[src/rtl/mips_ctrl_pipe_if.sv]
// mips_ctrl_pipe_if: D-stage instruction fields in, decode/hazard/pipeline
// control out.
//   master : datapath side (drives the D fields, consumes the controls)
//   slave  : control unit side
interface mips_ctrl_pipe_if #(parameter int REG_AW = 5);
  // D-stage inputs
  logic [5:0]        opcode_D;
  logic [5:0]        funct_D;
  logic [REG_AW-1:0] rs_D;
  logic [REG_AW-1:0] rt_D;
  logic [REG_AW-1:0] rd_D;
  logic              equal_D;
  // D-stage decode
  logic              pcsrc_D;
  logic              jump_D;
  logic              branch_D;
  logic              ext_zero_D;
  logic              illegal_D;
  // hazard controls
  logic              stall_F;
  logic              stall_D;
  logic              flush_D;
  logic              flush_E;
  logic              forwardA_D;
  logic              forwardB_D;
  // E stage
  logic              alusrc_E;
  logic [2:0]        alucontrol_E;
  logic [1:0]        forwardA_E;
  logic [1:0]        forwardB_E;
  // M stage
  logic              regwrite_M;
  logic              memwrite_M;
  logic              memread_M;
  logic              memtoreg_M;
  logic [REG_AW-1:0] writereg_M;
  // W stage
  logic              regwrite_W;
  logic              memtoreg_W;
  logic [REG_AW-1:0] writereg_W;

  modport master (
    output opcode_D, funct_D, rs_D, rt_D, rd_D, equal_D,
    input  pcsrc_D, jump_D, branch_D, ext_zero_D, illegal_D,
    input  stall_F, stall_D, flush_D, flush_E, forwardA_D, forwardB_D,
    input  alusrc_E, alucontrol_E, forwardA_E, forwardB_E,
    input  regwrite_M, memwrite_M, memread_M, memtoreg_M, writereg_M,
    input  regwrite_W, memtoreg_W, writereg_W
  );

  modport slave (
    input  opcode_D, funct_D, rs_D, rt_D, rd_D, equal_D,
    output pcsrc_D, jump_D, branch_D, ext_zero_D, illegal_D,
    output stall_F, stall_D, flush_D, flush_E, forwardA_D, forwardB_D,
    output alusrc_E, alucontrol_E, forwardA_E, forwardB_E,
    output regwrite_M, memwrite_M, memread_M, memtoreg_M, writereg_M,
    output regwrite_W, memtoreg_W, writereg_W
  );
endinterface

[src/rtl/mips_ctrl_pipe.sv]
// mips_ctrl_pipe: pipelined control + hazard unit for a 5-stage MIPS core.
//   clk, rst_n : clock, async active-low reset
//   bus        : mips_ctrl_pipe_if.slave -- D fields in; D decode, stall/
//                flush/forward selects and E/M/W control bits out.
// Params: REG_AW register-address width; FWD_EN 1 = forwarding with minimal
// stalls, 0 = no forwarding, stall on every RAW hazard against E or M.
module mips_ctrl_pipe #(
  parameter int REG_AW = 5,
  parameter bit FWD_EN = 1'b1
) (
  input  logic               clk,
  input  logic               rst_n,
  mips_ctrl_pipe_if.slave    bus
);

  localparam logic [2:0] ALU_AND = 3'b000;
  localparam logic [2:0] ALU_OR  = 3'b001;
  localparam logic [2:0] ALU_ADD = 3'b010;
  localparam logic [2:0] ALU_SUB = 3'b110;
  localparam logic [2:0] ALU_SLT = 3'b111;

  typedef struct packed {
    logic       regwrite;
    logic       regdst;
    logic       alusrc;
    logic       memtoreg;
    logic       memread;
    logic       memwrite;
    logic [2:0] alucontrol;
  } ctrl_t;

  typedef struct packed {
    ctrl_t             c;
    logic [REG_AW-1:0] rs;
    logic [REG_AW-1:0] rt;
    logic [REG_AW-1:0] rd;
  } de_t;

  typedef struct packed {
    logic              regwrite;
    logic              memtoreg;
    logic              memread;
    logic              memwrite;
    logic [REG_AW-1:0] wr;
  } em_t;

  typedef struct packed {
    logic              regwrite;
    logic              memtoreg;
    logic [REG_AW-1:0] wr;
  } mw_t;

  // $0 is hardwired, so it never creates a dependency.
  function automatic logic hit(input logic [REG_AW-1:0] a, input logic [REG_AW-1:0] b);
    return (a != '0) && (a == b);
  endfunction

  // ---------------- D-stage decode ----------------
  ctrl_t dec;
  logic  branch, is_bne, jump, ext_zero, illegal;

  always_comb begin
    dec      = '0;
    branch   = 1'b0;
    is_bne   = 1'b0;
    jump     = 1'b0;
    ext_zero = 1'b0;
    illegal  = 1'b0;
    case (bus.opcode_D)
      6'b000000: begin
        dec.regwrite = 1'b1;
        dec.regdst   = 1'b1;
        case (bus.funct_D)
          6'b100010: dec.alucontrol = ALU_SUB;
          6'b100100: dec.alucontrol = ALU_AND;
          6'b100101: dec.alucontrol = ALU_OR;
          6'b101010: dec.alucontrol = ALU_SLT;
          default:   dec.alucontrol = ALU_ADD;
        endcase
      end
      6'b100011: begin
        dec.regwrite   = 1'b1;
        dec.alusrc     = 1'b1;
        dec.memtoreg   = 1'b1;
        dec.memread    = 1'b1;
        dec.alucontrol = ALU_ADD;
      end
      6'b101011: begin
        dec.alusrc     = 1'b1;
        dec.memwrite   = 1'b1;
        dec.alucontrol = ALU_ADD;
      end
      6'b000100: begin
        branch         = 1'b1;
        dec.alucontrol = ALU_SUB;
      end
      6'b000101: begin
        branch         = 1'b1;
        is_bne         = 1'b1;
        dec.alucontrol = ALU_SUB;
      end
      6'b001000, 6'b001010, 6'b001100, 6'b001101: begin
        dec.regwrite = 1'b1;
        dec.alusrc   = 1'b1;
        case (bus.opcode_D[2:0])
          3'b010:  dec.alucontrol = ALU_SLT;
          3'b100:  begin dec.alucontrol = ALU_AND; ext_zero = 1'b1; end
          3'b101:  begin dec.alucontrol = ALU_OR;  ext_zero = 1'b1; end
          default: dec.alucontrol = ALU_ADD;
        endcase
      end
      6'b000010: jump = 1'b1;
      default:   illegal = 1'b1;
    endcase
  end

  // ---------------- pipeline registers ----------------
  de_t e_q;
  em_t m_q;
  mw_t w_q;
  logic              stall;
  logic [REG_AW-1:0] writereg_E;

  assign writereg_E = e_q.c.regdst ? e_q.rd : e_q.rt;

  // A stall turns the E slot into a bubble while D is held by the datapath.
  always_ff @(posedge clk or negedge rst_n) begin
    if (!rst_n)     e_q <= '0;
    else if (stall) e_q <= '0;
    else            e_q <= '{c: dec, rs: bus.rs_D, rt: bus.rt_D, rd: bus.rd_D};
  end

  always_ff @(posedge clk or negedge rst_n) begin
    if (!rst_n) begin
      m_q <= '0;
      w_q <= '0;
    end else begin
      m_q <= '{regwrite: e_q.c.regwrite, memtoreg: e_q.c.memtoreg,
               memread: e_q.c.memread, memwrite: e_q.c.memwrite, wr: writereg_E};
      w_q <= '{regwrite: m_q.regwrite, memtoreg: m_q.memtoreg, wr: m_q.wr};
    end
  end

  // ---------------- hazard / forwarding ----------------
  logic       lwstall, branchstall, e_dep, m_dep;
  logic       fwd_a_d, fwd_b_d;
  logic [1:0] fwd_a_e, fwd_b_e;

  always_comb begin
    lwstall     = 1'b0;
    branchstall = 1'b0;
    fwd_a_d     = 1'b0;
    fwd_b_d     = 1'b0;
    fwd_a_e     = 2'b00;
    fwd_b_e     = 2'b00;
    e_dep = hit(writereg_E, bus.rs_D) | hit(writereg_E, bus.rt_D);
    m_dep = hit(m_q.wr, bus.rs_D) | hit(m_q.wr, bus.rt_D);
    if (FWD_EN) begin
      // Conservative: rt is compared even for instructions that don't read it.
      lwstall     = e_q.c.memread & e_dep;
      branchstall = branch & ((e_q.c.regwrite & e_dep) | (m_q.memread & m_dep));
      stall       = lwstall | branchstall;
      fwd_a_d     = m_q.regwrite & hit(m_q.wr, bus.rs_D);
      fwd_b_d     = m_q.regwrite & hit(m_q.wr, bus.rt_D);
      if (m_q.regwrite & hit(m_q.wr, e_q.rs))      fwd_a_e = 2'b10;
      else if (w_q.regwrite & hit(w_q.wr, e_q.rs)) fwd_a_e = 2'b01;
      if (m_q.regwrite & hit(m_q.wr, e_q.rt))      fwd_b_e = 2'b10;
      else if (w_q.regwrite & hit(w_q.wr, e_q.rt)) fwd_b_e = 2'b01;
    end else begin
      // W is safe without forwarding: the register file writes before reads.
      stall = (e_q.c.regwrite & e_dep) | (m_q.regwrite & m_dep);
    end
  end

  // Stall beats a taken branch/jump: redirect only once D is free to move.
  logic taken;
  assign taken = branch & (is_bne ? ~bus.equal_D : bus.equal_D);

  assign bus.pcsrc_D      = taken & ~stall;
  assign bus.jump_D       = jump & ~stall;
  assign bus.branch_D     = branch;
  assign bus.ext_zero_D   = ext_zero;
  assign bus.illegal_D    = illegal;
  assign bus.flush_D      = bus.pcsrc_D | bus.jump_D;
  assign bus.stall_F      = stall;
  assign bus.stall_D      = stall;
  assign bus.flush_E      = stall;
  assign bus.forwardA_D   = fwd_a_d;
  assign bus.forwardB_D   = fwd_b_d;
  assign bus.alusrc_E     = e_q.c.alusrc;
  assign bus.alucontrol_E = e_q.c.alucontrol;
  assign bus.forwardA_E   = fwd_a_e;
  assign bus.forwardB_E   = fwd_b_e;
  assign bus.regwrite_M   = m_q.regwrite;
  assign bus.memwrite_M   = m_q.memwrite;
  assign bus.memread_M    = m_q.memread;
  assign bus.memtoreg_M   = m_q.memtoreg;
  assign bus.writereg_M   = m_q.wr;
  assign bus.regwrite_W   = w_q.regwrite;
  assign bus.memtoreg_W   = w_q.memtoreg;
  assign bus.writereg_W   = w_q.wr;

endmodule

[src/flat_wrapper.sv]
// flat-port wrapper written by rule: the top's interface ports become plain ports
module mips_ctrl_pipe_flat 
#(
  parameter int REG_AW = 5,
  parameter bit FWD_EN = 1'b1
)
  (clk, rst_n, bus_opcode_D, bus_funct_D, bus_rs_D, bus_rt_D, bus_rd_D, bus_equal_D, bus_pcsrc_D, bus_jump_D, bus_branch_D, bus_ext_zero_D, bus_illegal_D, bus_stall_F, bus_stall_D, bus_flush_D, bus_flush_E, bus_forwardA_D, bus_forwardB_D, bus_alusrc_E, bus_alucontrol_E, bus_forwardA_E, bus_forwardB_E, bus_regwrite_M, bus_memwrite_M, bus_memread_M, bus_memtoreg_M, bus_writereg_M, bus_regwrite_W, bus_memtoreg_W, bus_writereg_W);
  mips_ctrl_pipe_if #(.REG_AW(REG_AW)) bus_i ();
  input  logic clk;
  input  logic rst_n;
  input wire logic [$bits(bus_i.opcode_D)-1:0] bus_opcode_D;
  input wire logic [$bits(bus_i.funct_D)-1:0] bus_funct_D;
  input wire logic [$bits(bus_i.rs_D)-1:0] bus_rs_D;
  input wire logic [$bits(bus_i.rt_D)-1:0] bus_rt_D;
  input wire logic [$bits(bus_i.rd_D)-1:0] bus_rd_D;
  input wire logic [$bits(bus_i.equal_D)-1:0] bus_equal_D;
  output wire logic [$bits(bus_i.pcsrc_D)-1:0] bus_pcsrc_D;
  output wire logic [$bits(bus_i.jump_D)-1:0] bus_jump_D;
  output wire logic [$bits(bus_i.branch_D)-1:0] bus_branch_D;
  output wire logic [$bits(bus_i.ext_zero_D)-1:0] bus_ext_zero_D;
  output wire logic [$bits(bus_i.illegal_D)-1:0] bus_illegal_D;
  output wire logic [$bits(bus_i.stall_F)-1:0] bus_stall_F;
  output wire logic [$bits(bus_i.stall_D)-1:0] bus_stall_D;
  output wire logic [$bits(bus_i.flush_D)-1:0] bus_flush_D;
  output wire logic [$bits(bus_i.flush_E)-1:0] bus_flush_E;
  output wire logic [$bits(bus_i.forwardA_D)-1:0] bus_forwardA_D;
  output wire logic [$bits(bus_i.forwardB_D)-1:0] bus_forwardB_D;
  output wire logic [$bits(bus_i.alusrc_E)-1:0] bus_alusrc_E;
  output wire logic [$bits(bus_i.alucontrol_E)-1:0] bus_alucontrol_E;
  output wire logic [$bits(bus_i.forwardA_E)-1:0] bus_forwardA_E;
  output wire logic [$bits(bus_i.forwardB_E)-1:0] bus_forwardB_E;
  output wire logic [$bits(bus_i.regwrite_M)-1:0] bus_regwrite_M;
  output wire logic [$bits(bus_i.memwrite_M)-1:0] bus_memwrite_M;
  output wire logic [$bits(bus_i.memread_M)-1:0] bus_memread_M;
  output wire logic [$bits(bus_i.memtoreg_M)-1:0] bus_memtoreg_M;
  output wire logic [$bits(bus_i.writereg_M)-1:0] bus_writereg_M;
  output wire logic [$bits(bus_i.regwrite_W)-1:0] bus_regwrite_W;
  output wire logic [$bits(bus_i.memtoreg_W)-1:0] bus_memtoreg_W;
  output wire logic [$bits(bus_i.writereg_W)-1:0] bus_writereg_W;
  assign bus_i.opcode_D = bus_opcode_D;
  assign bus_i.funct_D = bus_funct_D;
  assign bus_i.rs_D = bus_rs_D;
  assign bus_i.rt_D = bus_rt_D;
  assign bus_i.rd_D = bus_rd_D;
  assign bus_i.equal_D = bus_equal_D;
  assign bus_pcsrc_D = bus_i.pcsrc_D;
  assign bus_jump_D = bus_i.jump_D;
  assign bus_branch_D = bus_i.branch_D;
  assign bus_ext_zero_D = bus_i.ext_zero_D;
  assign bus_illegal_D = bus_i.illegal_D;
  assign bus_stall_F = bus_i.stall_F;
  assign bus_stall_D = bus_i.stall_D;
  assign bus_flush_D = bus_i.flush_D;
  assign bus_flush_E = bus_i.flush_E;
  assign bus_forwardA_D = bus_i.forwardA_D;
  assign bus_forwardB_D = bus_i.forwardB_D;
  assign bus_alusrc_E = bus_i.alusrc_E;
  assign bus_alucontrol_E = bus_i.alucontrol_E;
  assign bus_forwardA_E = bus_i.forwardA_E;
  assign bus_forwardB_E = bus_i.forwardB_E;
  assign bus_regwrite_M = bus_i.regwrite_M;
  assign bus_memwrite_M = bus_i.memwrite_M;
  assign bus_memread_M = bus_i.memread_M;
  assign bus_memtoreg_M = bus_i.memtoreg_M;
  assign bus_writereg_M = bus_i.writereg_M;
  assign bus_regwrite_W = bus_i.regwrite_W;
  assign bus_memtoreg_W = bus_i.memtoreg_W;
  assign bus_writereg_W = bus_i.writereg_W;
  mips_ctrl_pipe #(.REG_AW(REG_AW), .FWD_EN(FWD_EN)) u_core (.clk(clk), .rst_n(rst_n), .bus(bus_i));
endmodule
[config.mk]
export PLATFORM = asap7
export DESIGN_NAME = mips_ctrl_pipe_flat
export DESIGN_NICKNAME = d
export VERILOG_FILES = /design/src/rtl/mips_ctrl_pipe_if.sv /design/src/rtl/mips_ctrl_pipe.sv /design/src/flat_wrapper.sv
export SDC_FILE = /design/constraint.sdc
export NUM_CORES = 1
export LEC_CHECK = 0
export BUFFER_PORTS_ARGS = -buffer_cell BUFx2_ASAP7_75t_R
export CAP_MARGIN = 20
export CORE_MARGIN = 1.5
export CORE_UTILIZATION = 59
export CORNER = BC
export CTS_CLUSTER_DIAMETER = 5
export DETAILED_ROUTE_END_ITERATION = 12
export PLACE_DENSITY = 0.87
export RECOVER_POWER = 100
export SKIP_CTS_REPAIR_TIMING = 1
export SLEW_MARGIN = 20
export SYNTH_ARGS = -nofsm -noshare
export SYNTH_HDL_FRONTEND = slang
export SYNTH_SLANG_ARGS = --single-unit
[constraint.sdc]
# times in ps, capacitances in fF
create_clock -name clk -period 690 [get_ports clk]
set_input_delay 34.5 -clock clk [delete_from_list [all_inputs] [get_ports clk]]
set_output_delay 34.5 -clock clk [all_outputs]
set_load 10 [all_outputs]
==> results.py, run 1 <==
metrics = {
    "synthesis": {
        "synth_fa_ha_area_share_pct": 0,
        "synth_comb_area_leader": "simple AND/OR/NAND/NOR gates",
        "ys_seq_elements": 38,
        "syn_inst": 236,
        "yosys_warnings": 1,
        "async_flop_share_pct": 100.0,
        "synth_cell_types": 34,
        "seq_area_frac_synth_pct": 40.74,
        "syn_area_per_cell_um2": 0.1498,
        "synth_simple_gate_area_share_pct": 21.57,
        "synthFlopType": "DFFASRHQNx1",
        "synth_xor_area_share_pct": 18.19,
        "synth_compound_area_share_pct": 8.619,
        "syn_area_um2": 35.36,
    },
    "clock_tree": {
        "cts_tree": "done",
        "cts.clk_slew.worst_paths_ps": 25,
        "cts-root-buf": "BUFx2",
        "clock_sinks": 38,
        "h-tree-depth": 2,
        "clock_latency_ps": 39,
        "cts_buffer_depth": 2,
        "cts_buffers": 5,
    },
    "route": {
        "vias": 2217,
        "wl_per_cell_um": 1.639,
        "vias_per_cell": 5.834,
        "drt_wl_total_um": 623,
        "first_pass_iters": 3,
        "m3WireLength_um": 305,
        "wl_m4_um": 85,
        "drtIter0Drc": 33,
        "detail-route-antenna-nets": 0,
        "m2Wirelength_um": 204,
        "drcViolationCount": 0,
    },
    "sta": {
        "finalHoldViolCount": 0,
        "fin_crit_sh_pct": 54.24,
        "min_period_ps": 374.2,
        "finalClockSkew_ps": 3.483,
        "grt_setup_unrepaired": "no",
        "slew_violations": 0,
        "relSlewSlack_pct": 60.58,
        "clock.fmax_mhz": 2672,
        "setup_tns_ps": 0,
        "setup_viol": 0,
        "worst_pin_slew_ps": 126.1,
    },
    "floorplanning": {
        "die_h_um": 10.74,
        "design.die.area_um2": 115.4,
        "die_w_um": 10.74,
        "ios": 65,
        "core_area_um2": 58.38,
        "rows": 28,
        "start_util_pct": 60.56,
    },
    "setup_path": {
        "timing.reg2reg.setup_slack_ps": 404,
        "r2r-end": "u_core.bus.alucontrol_E[1]",
        "endpoint": "bus_jump_D",
        "required_ps": 656,
        "cp.arrival_ps": 340,
        "ff2ff_path_depth": 7,
        "startpoint": "u_core.e_q[22]",
        "worstPathMaxFanout": 25,
        "r2r-start": "u_core.e_q[22]",
        "setup.worst_path.end_class": "primary output",
        "worst_setup_path_start_kind": "flop",
        "crit_type": "reg -> out",
    },
    "global_routing": {
        "grt_pass1_wl_um": 971,
        "m4_usage_pct": 3.529,
        "globalRoute.totalOverflow": 0,
        "grt_max_degree": 39,
        "grt_pass1_vias": 2109,
        "gr-usage-m3_pct": 14.02,
        "grt_use_total_pct": 6.739,
        "grt_use_m2_pct": 12.81,
        "grt.busiest_layer": "M3",
    },
    "placement": {
        "port-buffer-count": 64,
        "place_hpwl_um": 521.7,
        "placed_cells": 373,
        "gp_congestion": 0.5140,
    },
    "finish": {
        "n_antenna_cell": 0,
        "layout.cells.non_filler": 380,
        "fillers": 311,
        "layout.nets": 354,
        "syn2layout_area_growth_pct": 19.01,
        "drive_gt1_share_pct": 46.60,
    },
    "worst_hold_path": {
        "min_path_type": "in -> reg",
    },
    "outcome": {
        "status": "finished, final reports clean",
    },
    "power": {
        "p_leak_nw": 24.27,
        "p_per_area_nw_per_um2": 4126,
        "ir_worst_vdd_uv": 1035,
    },
    "job": {
        "maxCapViolCount": 0,
    },
}
[sequential cells by signal (all words and copies together) (netlist names)]
| name | count |
|---|---|
| u_core.bus.memread_M | 1 |
| u_core.bus.alusrc_E | 1 |
| u_core.bus.regwrite_W | 1 |
| u_core.bus.writereg_M | 5 |
| u_core.bus.regwrite_M | 1 |
| u_core.bus.writereg_W | 5 |
| u_core.bus.memtoreg_W | 1 |
| u_core.bus.memwrite_M | 1 |
| u_core.e_q | 19 |
| u_core.bus.alucontrol_E | 3 |
[critical path, cell delays in order (launching register included)]
cell         delay, ps
DFFASRHQNx1         84
NAND2x1             24
OA21x2              24
XNOR2x2             23
AND4x1              23
AOI22x1             12
OA22x2              52
AND2x2              30
BUFx2               25
[cell type report]
class	instances	area, um^2	area share, %
clock buffers	7	0.8311	1.975
repair buffers	64	4.666	11.09
multi-input cells	136	17.09	40.61
flip-flops and latches	38	14.41	34.23
inverters	41	1.793	4.262
well taps	56	1.633	3.881
tie cells	38	1.662	3.950
[power breakdown]
group          internal (mW)  switching (mW)
Clock                 0.0293          0.0263
Combinational         0.0254          0.0244
Sequential            0.0632         0.00503
Total                  0.118          0.0557
[synth_stat cells (all sizes together) (3+ instances only)]
| cell type | count | share of area, % |
|---|---|---|
| AO21 | 5 | 1.2 |
| OR5 | 5 | 1.6 |
| XNOR2 | 20 | 9.1 |
| DFFASRHQN | 38 | 41 |
| AND3 | 8 | 2.0 |
| AND2 | 25 | 8.7 |
| OR3 | 7 | 1.8 |
| OA21 | 11 | 3.2 |
| INV | 41 | 5.1 |
| AND4 | 5 | 1.4 |
| NOR2 | 3 | 0.74 |
| NAND2 | 7 | 1.9 |
| XOR2 | 20 | 9.1 |
| BUF | 20 | 5.7 |
| AND5 | 4 | 1.3 |
[cells in the final DEF (no fill, tap or decap), types with 6 or more instances in the layout]
cell	count
BUFx2	69
INVx1	41
DFFASRHQNx1	38
TIEHIx1	38
XOR2x2	20
XNOR2x2	19
AND2x4	15
OA21x2	11
AND2x2	10
AND3x1	8
OR3x1	7
NAND2x1	6
[per-layer routing]
layer / vias to the layer above / share of wire [%]
M4: 29 / 14
M2: 1182 / 33
M6: 0 / 0
M3: 130 / 49
M1: 876 / -
M5: 0 / 4.3
M7: - / 0
[cell families after synthesis]
kind of cell              after synthesis
DFF                                    38
AOI/OAI and AO/OA                      27
xor gates and xnor gates               40
and+or+nand+nor                        69
other                                   1
buffers and inverters                  61
[worst min-delay path by stage]
stage | startpoint | endpoint | slack (ps) | cells past startpoint
2_1_floorplan | rst_n | u_core.bus.alucontrol_E[0] | 18 | 0
3_3_place_gp | u_core.e_q[18] | u_core.bus.memwrite_M | 31 | 1
3_5_place_dp | u_core.e_q[18] | u_core.bus.memwrite_M | 31 | 1
4_1_cts | bus_rd_D[4] | u_core.e_q[4] | 5 | 2
5_1_grt | bus_rd_D[3] | u_core.e_q[3] | 3 | 2
6_report | bus_rd_D[4] | u_core.e_q[4] | 5 | 2
[metrics by stage]
| step | utilization, % | hold slack (ps) | setup WS, ps | power (mW) | area [um^2] |
|---|---|---|---|---|---|
| after floorplan | - | 17.60 | 374.1 | 0.1103 | 36.97 |
| after global routing | 72.08 | 3.192 | 302.3 | 0.1781 | 42.08 |
| after CTS | 72.10 | 4.611 | 316.2 | 0.1741 | 42.09 |
| after detailed placement | 70.68 | 31.29 | 361.8 | 0.1199 | 41.26 |
| after global placement | 70.68 | 31.30 | 366.2 | 0.1191 | 41.26 |
| final | 72.08 | 5.091 | 315.8 | 0.1736 | 42.08 |
Power figures use the tool's default switching activity.
==> run 2: changes to the inputs <==
--- a/config.mk
+++ b/config.mk
@@ -8,11 +8,11 @@
 export BUFFER_PORTS_ARGS = -buffer_cell BUFx2_ASAP7_75t_R
 export CAP_MARGIN = 20
 export CORE_MARGIN = 1.5
-export CORE_UTILIZATION = 59
+export CORE_UTILIZATION = 50
 export CORNER = BC
 export CTS_CLUSTER_DIAMETER = 5
 export DETAILED_ROUTE_END_ITERATION = 12
-export PLACE_DENSITY = 0.87
+export PLACE_DENSITY = 0.79
 export RECOVER_POWER = 100
 export SKIP_CTS_REPAIR_TIMING = 1
 export SLEW_MARGIN = 20
==> constraint.sdc (replaced) <==
# times in ps, capacitances in fF
create_clock -name clk -period 320 [get_ports clk]
set_input_delay 16 -clock clk [delete_from_list [all_inputs] [get_ports clk]]
set_output_delay 16 -clock clk [all_outputs]
set_load 10 [all_outputs]
==> run 2 against run 1 <==
  * Register-to-register slack got worse by 360 ps
  * Cell count increased by 7.4%
  * Power up 98%
  * Global-route usage shrank 0.44 points
  * Largest cell class unchanged
  * Largest power group unchanged
  * First-iteration DRC count is 76% higher
==> results.py, run 2 (same netlist as run 1, synthesis figures left out) <==
metrics = {
    "worst_hold_path": {
        "hp-start": "bus_rt_D[1]",
        "hold_depth": 3,
        "min_path_type": "in -> reg",
        "min_to": "u_core.e_q[6]",
    },
    "floorplanning": {
        "ios": 65,
        "die_w_um": 11.41,
        "rows": 30,
        "core_area_um2": 67.80,
        "start_util_pct": 52.15,
        "die_h_um": 11.41,
        "design.die.area_um2": 130.2,
    },
    "route": {
        "wl_per_cell_um": 1.645,
        "detail-route-antenna-nets": 0,
        "first_pass_iters": 3,
        "drtIter0Drc": 58,
        "drt_wl_total_um": 671,
        "vias": 2326,
        "drcViolationCount": 0,
        "vias_per_cell": 5.701,
    },
    "finish": {
        "n_antenna_cell": 0,
        "fin_util_pct": 64.39,
        "fillers": 360,
        "syn2layout_area_growth_pct": 23.47,
        "drive_gt1_share_pct": 50.00,
        "final_cell_mix": "BUFx2 (93), INVx1 (41), DFFASRHQNx1 (38), TIEHIx1 (38), XOR2x2 (20)",
        "layout.cells.non_filler": 408,
        "layout.nets": 378,
        "largest_reg_flops": 19,
        "top_register": "u_core.e_q",
        "final_common_cell": "BUFx2",
    },
    "setup_path": {
        "r2r-start": "u_core.e_q[22]",
        "worst_setup_path_start_kind": "flop",
        "crit_type": "reg -> out",
        "worstPathMaxFanout": 10,
        "cp.arrival_ps": 284,
        "r2r-end": "u_core.bus.alucontrol_E[1]",
        "timing.reg2reg.setup_slack_ps": 41,
        "required_ps": 304,
        "ff2ff_path_depth": 9,
        "setup.worst_path.end_class": "primary output",
    },
    "power": {
        "finalPower_mw": 0.3430,
        "p_per_area_nw_per_um2": 7858,
        "ir_worst_vdd_uv": 1926,
        "p_leak_nw": 25.31,
    },
    "global_routing": {
        "globalRoute.totalOverflow": 0,
        "grt_max_degree": 39,
        "grt_pass1_vias": 2194,
        "grt_use_total_pct": 6.303,
        "grt_pass1_wl_um": 1098,
    },
    "placement": {
        "place_hpwl_um": 549.2,
        "dp_slack_ps": 41.85,
        "gp_congestion": 0.5078,
        "placed_cells": 379,
        "port-buffer-count": 64,
    },
    "sta": {
        "grt_setup_unrepaired": "no",
        "worst_pin_slew_ps": 125.8,
        "finalClockSkew_ps": 3.401,
        "setup_viol": 0,
        "timing.final.ws_setup_ps": 20.24,
        "slew_violations": 0,
        "setup_tns_ps": 0,
        "finalHoldViolCount": 0,
        "fin_crit_sh_pct": 93.68,
        "min_period_ps": 299.8,
        "relSlewSlack_pct": 60.69,
        "clock.fmax_mhz": 3336,
    },
    "outcome": {
        "status": "finished, final reports clean",
    },
    "clock_tree": {
        "h-tree-depth": 2,
        "clock_sinks": 38,
        "cts_buffer_depth": 2,
        "cts_buffers": 5,
        "cts-root-buf": "BUFx2",
        "clock_latency_ps": 38,
        "cts.clk_slew.worst_paths_ps": 24,
        "cts_tree": "done",
    },
    "job": {
        "maxCapViolCount": 0,
    },
}
## run 2: changes by cell type in the layout (fill, tap and decap cells not counted)
cell / previous run / this run
BUFx3: 0 / 1
NAND2x2: 1 / 0
BUFx12: 2 / 0
BUFx2: 69 / 93
BUFx6f: 0 / 1
NAND2x1: 6 / 7
## run 2: worst max path at each step
stage | to | slack, ps | from
floorplan | bus_stall_D | 23 | u_core.e_q[22]
global placement | u_core.bus.alucontrol_E[1] | 47 | u_core.e_q[22]
detailed placement | u_core.bus.alucontrol_E[1] | 42 | u_core.e_q[22]
CTS | bus_jump_D | 5 | u_core.e_q[22]
global route | bus_jump_D | 13 | u_core.e_q[22]
finish | bus_jump_D | 20 | u_core.e_q[22]
## run 2: cell type report
| class | instances | area (um^2) | area share [%] |
|---|---|---|---|
| well taps | 60 | 1.750 | 4.008 |
| inverters | 41 | 1.793 | 4.108 |
| clock buffers | 7 | 0.5103 | 1.169 |
| tie cells | 38 | 1.662 | 3.808 |
| flip-flops and latches | 38 | 14.41 | 33.00 |
| repair buffers | 88 | 6.503 | 14.90 |
| multi-input cells | 136 | 17.03 | 39.01 |
## run 2: where the power goes
group          switching, mW  total [mW]  internal, mW
registers             0.0108       0.147         0.136
clock network         0.0539      0.0830        0.0291
logic                 0.0539       0.113        0.0590
total                  0.119       0.343         0.224
## run 2: metrics by stage
step | hold WS (ps) | cell area (um^2)
after floorplan | -0.9035 | 36.97
after global placement | 30.17 | 41.55
after detailed placement | 30.36 | 41.55
after CTS | -13.25 | 42.06
after global routing | 3.441 | 43.65
final | 4.788 | 43.65
## run 2: metal layers
metal	wire length, um	track usage, %	part of all wire (%)	vias up
M7	0	0	0	-
M6	0	0	0	0
M5	25	2.096	3.7	0
M4	69	2.600	10	29
M3	336	12.78	50	141
M2	240	13.24	36	1233
M1	-	-	-	923
## run 2: critical path, cell delays in order (launching register included)
cell	delay (ps)
DFFASRHQNx1	54
BUFx6f	22
NAND2x1	10
OA21x2	23
XNOR2x2	23
AND4x1	24
AOI22x1	12
OA22x2	30
AND2x2	20
BUFx2	24
==> run 3: changes to the inputs <==
--- a/config.mk
+++ b/config.mk
@@ -13,7 +13,6 @@
 export CTS_CLUSTER_DIAMETER = 5
 export DETAILED_ROUTE_END_ITERATION = 12
 export PLACE_DENSITY = 0.79
-export RECOVER_POWER = 100
 export SKIP_CTS_REPAIR_TIMING = 1
 export SLEW_MARGIN = 20
 export SYNTH_ARGS = -nofsm -noshare
==> run 3 against run 2 <==
  * Non-clock buffer count is the same
  * Utilization grew 0.13 points
  * Critical path depth is the same
  * Clock power is essentially flat
  * Worst setup slack lost 0.75 ps
==> results.py, run 3 (same netlist as run 1, synthesis figures left out) <==
metrics = {
    "outcome": {
        "status": "finished, final reports clean",
    },
    "global_routing": {
        "grt_pass1_vias": 2194,
        "grt_pass1_wl_um": 1098,
        "grt_use_total_pct": 6.303,
        "grt_max_degree": 39,
        "globalRoute.totalOverflow": 0,
    },
    "route": {
        "vias": 2336,
        "drtIter0Drc": 67,
        "wl_per_cell_um": 1.645,
        "detail-route-antenna-nets": 0,
        "first_pass_iters": 3,
        "vias_per_cell": 5.725,
        "drt_wl_total_um": 671,
        "drcViolationCount": 0,
    },
    "clock_tree": {
        "clock_latency_ps": 38,
        "cts-root-buf": "BUFx2",
        "cts_buffers": 5,
        "cts_buffer_depth": 2,
        "cts.clk_slew.worst_paths_ps": 24,
        "clock_sinks": 38,
        "cts_tree": "done",
        "h-tree-depth": 2,
    },
    "sta": {
        "clock.fmax_mhz": 3328,
        "worst_pin_slew_ps": 129.1,
        "whs_ps": 4.844,
        "grt_setup_unrepaired": "no",
        "setup_tns_ps": 0,
        "setup_viol": 0,
        "fin_crit_sh_pct": 93.91,
        "slew_violations": 0,
        "min_period_ps": 300.5,
        "finalClockSkew_ps": 3.721,
        "timing.final.ws_setup_ps": 19.49,
        "finalHoldViolCount": 0,
        "relSlewSlack_pct": 59.66,
    },
    "power": {
        "finalPower_mw": 0.3434,
        "p_leak_nw": 25.47,
        "p_per_area_nw_per_um2": 7850,
        "ir_worst_vdd_uv": 2022,
    },
    "finish": {
        "fillers": 361,
        "n_antenna_cell": 0,
        "largest_reg_flops": 19,
        "syn2layout_area_growth_pct": 23.71,
        "layout.nets": 378,
        "top_register": "u_core.e_q",
        "fin_util_pct": 64.52,
        "final_common_cell": "BUFx2",
        "final_cell_mix": "BUFx2 (92), INVx1 (41), DFFASRHQNx1 (38), TIEHIx1 (38), XOR2x2 (20)",
        "drive_gt1_share_pct": 50.57,
    },
    "worst_hold_path": {
        "hp-start": "bus_rt_D[2]",
        "hold_depth": 3,
        "min_path_type": "in -> reg",
        "min_to": "u_core.e_q[7]",
    },
    "setup_path": {
        "crit_type": "reg -> out",
        "worst_setup_path_start_kind": "flop",
        "required_ps": 304,
        "r2r-end": "u_core.bus.alucontrol_E[1]",
        "cp.arrival_ps": 285,
        "ff2ff_path_depth": 9,
        "r2r-start": "u_core.e_q[22]",
        "setup.worst_path.end_class": "primary output",
        "timing.reg2reg.setup_slack_ps": 52,
        "worstPathMaxFanout": 10,
    },
    "floorplanning": {
        "start_util_pct": 52.15,
        "core_area_um2": 67.80,
        "die_w_um": 11.41,
        "ios": 65,
        "design.die.area_um2": 130.2,
        "rows": 30,
        "die_h_um": 11.41,
    },
    "placement": {
        "gp_congestion": 0.5078,
        "dp_slack_ps": 41.85,
        "place_hpwl_um": 549.2,
        "port-buffer-count": 64,
    },
    "job": {
        "maxCapViolCount": 0,
    },
}
-- run 3: cell type report --
| cell class | count | area [um^2] | area share, % |
|---|---|---|---|
| flip-flops and latches | 38 | 14.41 | 32.93 |
| inverters | 41 | 1.793 | 4.100 |
| multi-input cells | 136 | 17.10 | 39.10 |
| tie cells | 38 | 1.662 | 3.800 |
| well taps | 60 | 1.750 | 4.000 |
| clock buffers | 7 | 0.5103 | 1.167 |
| repair buffers | 88 | 6.517 | 14.90 |
-- run 3: metal layers --
metal | up-vias | global-route usage [%] | wire length, um
M7 | - | 0 | 0
M2 | 1240 | 13.24 | 240
M3 | 144 | 12.78 | 334
M4 | 29 | 2.600 | 71
M6 | 0 | 0 | 0
M5 | 0 | 2.096 | 25
M1 | 923 | - | -
-- run 3: worst max-delay path by stage --
stage                        start                         end  slack [ps]  cells after the start
floorplan           u_core.e_q[22]                 bus_stall_D          23                     10
finish              u_core.e_q[22]                  bus_jump_D          19                      9
CTS                 u_core.e_q[22]                  bus_jump_D           5                      8
detailed placement  u_core.e_q[22]  u_core.bus.alucontrol_E[1]          42                      8
global placement    u_core.e_q[22]  u_core.bus.alucontrol_E[1]          47                      8
global route        u_core.e_q[22]                  bus_jump_D          11                      9
-- run 3: worst max-delay path, stage by stage (launching register included) --
cell	delay, ps
DFFASRHQNx1	54
BUFx6f	22
NAND2x1	11
OA21x2	23
XNOR2x2	23
AND4x1	24
AOI22x1	12
OA22x2	30
AND2x2	20
BUFx2	24
-- run 3: power breakdown --
group | switching [mW] | internal (mW) | total [mW]
logic | 0.0539 | 0.0591 | 0.113
clock network | 0.0540 | 0.0291 | 0.0831
registers | 0.0109 | 0.136 | 0.147
-- run 3: metrics by stage --
step                cells  area, um^2
global placement      379       41.55
detailed placement    379       41.55
CTS                   386       42.06
global route          408       43.74
finish                408       43.74
floorplan             273       36.97
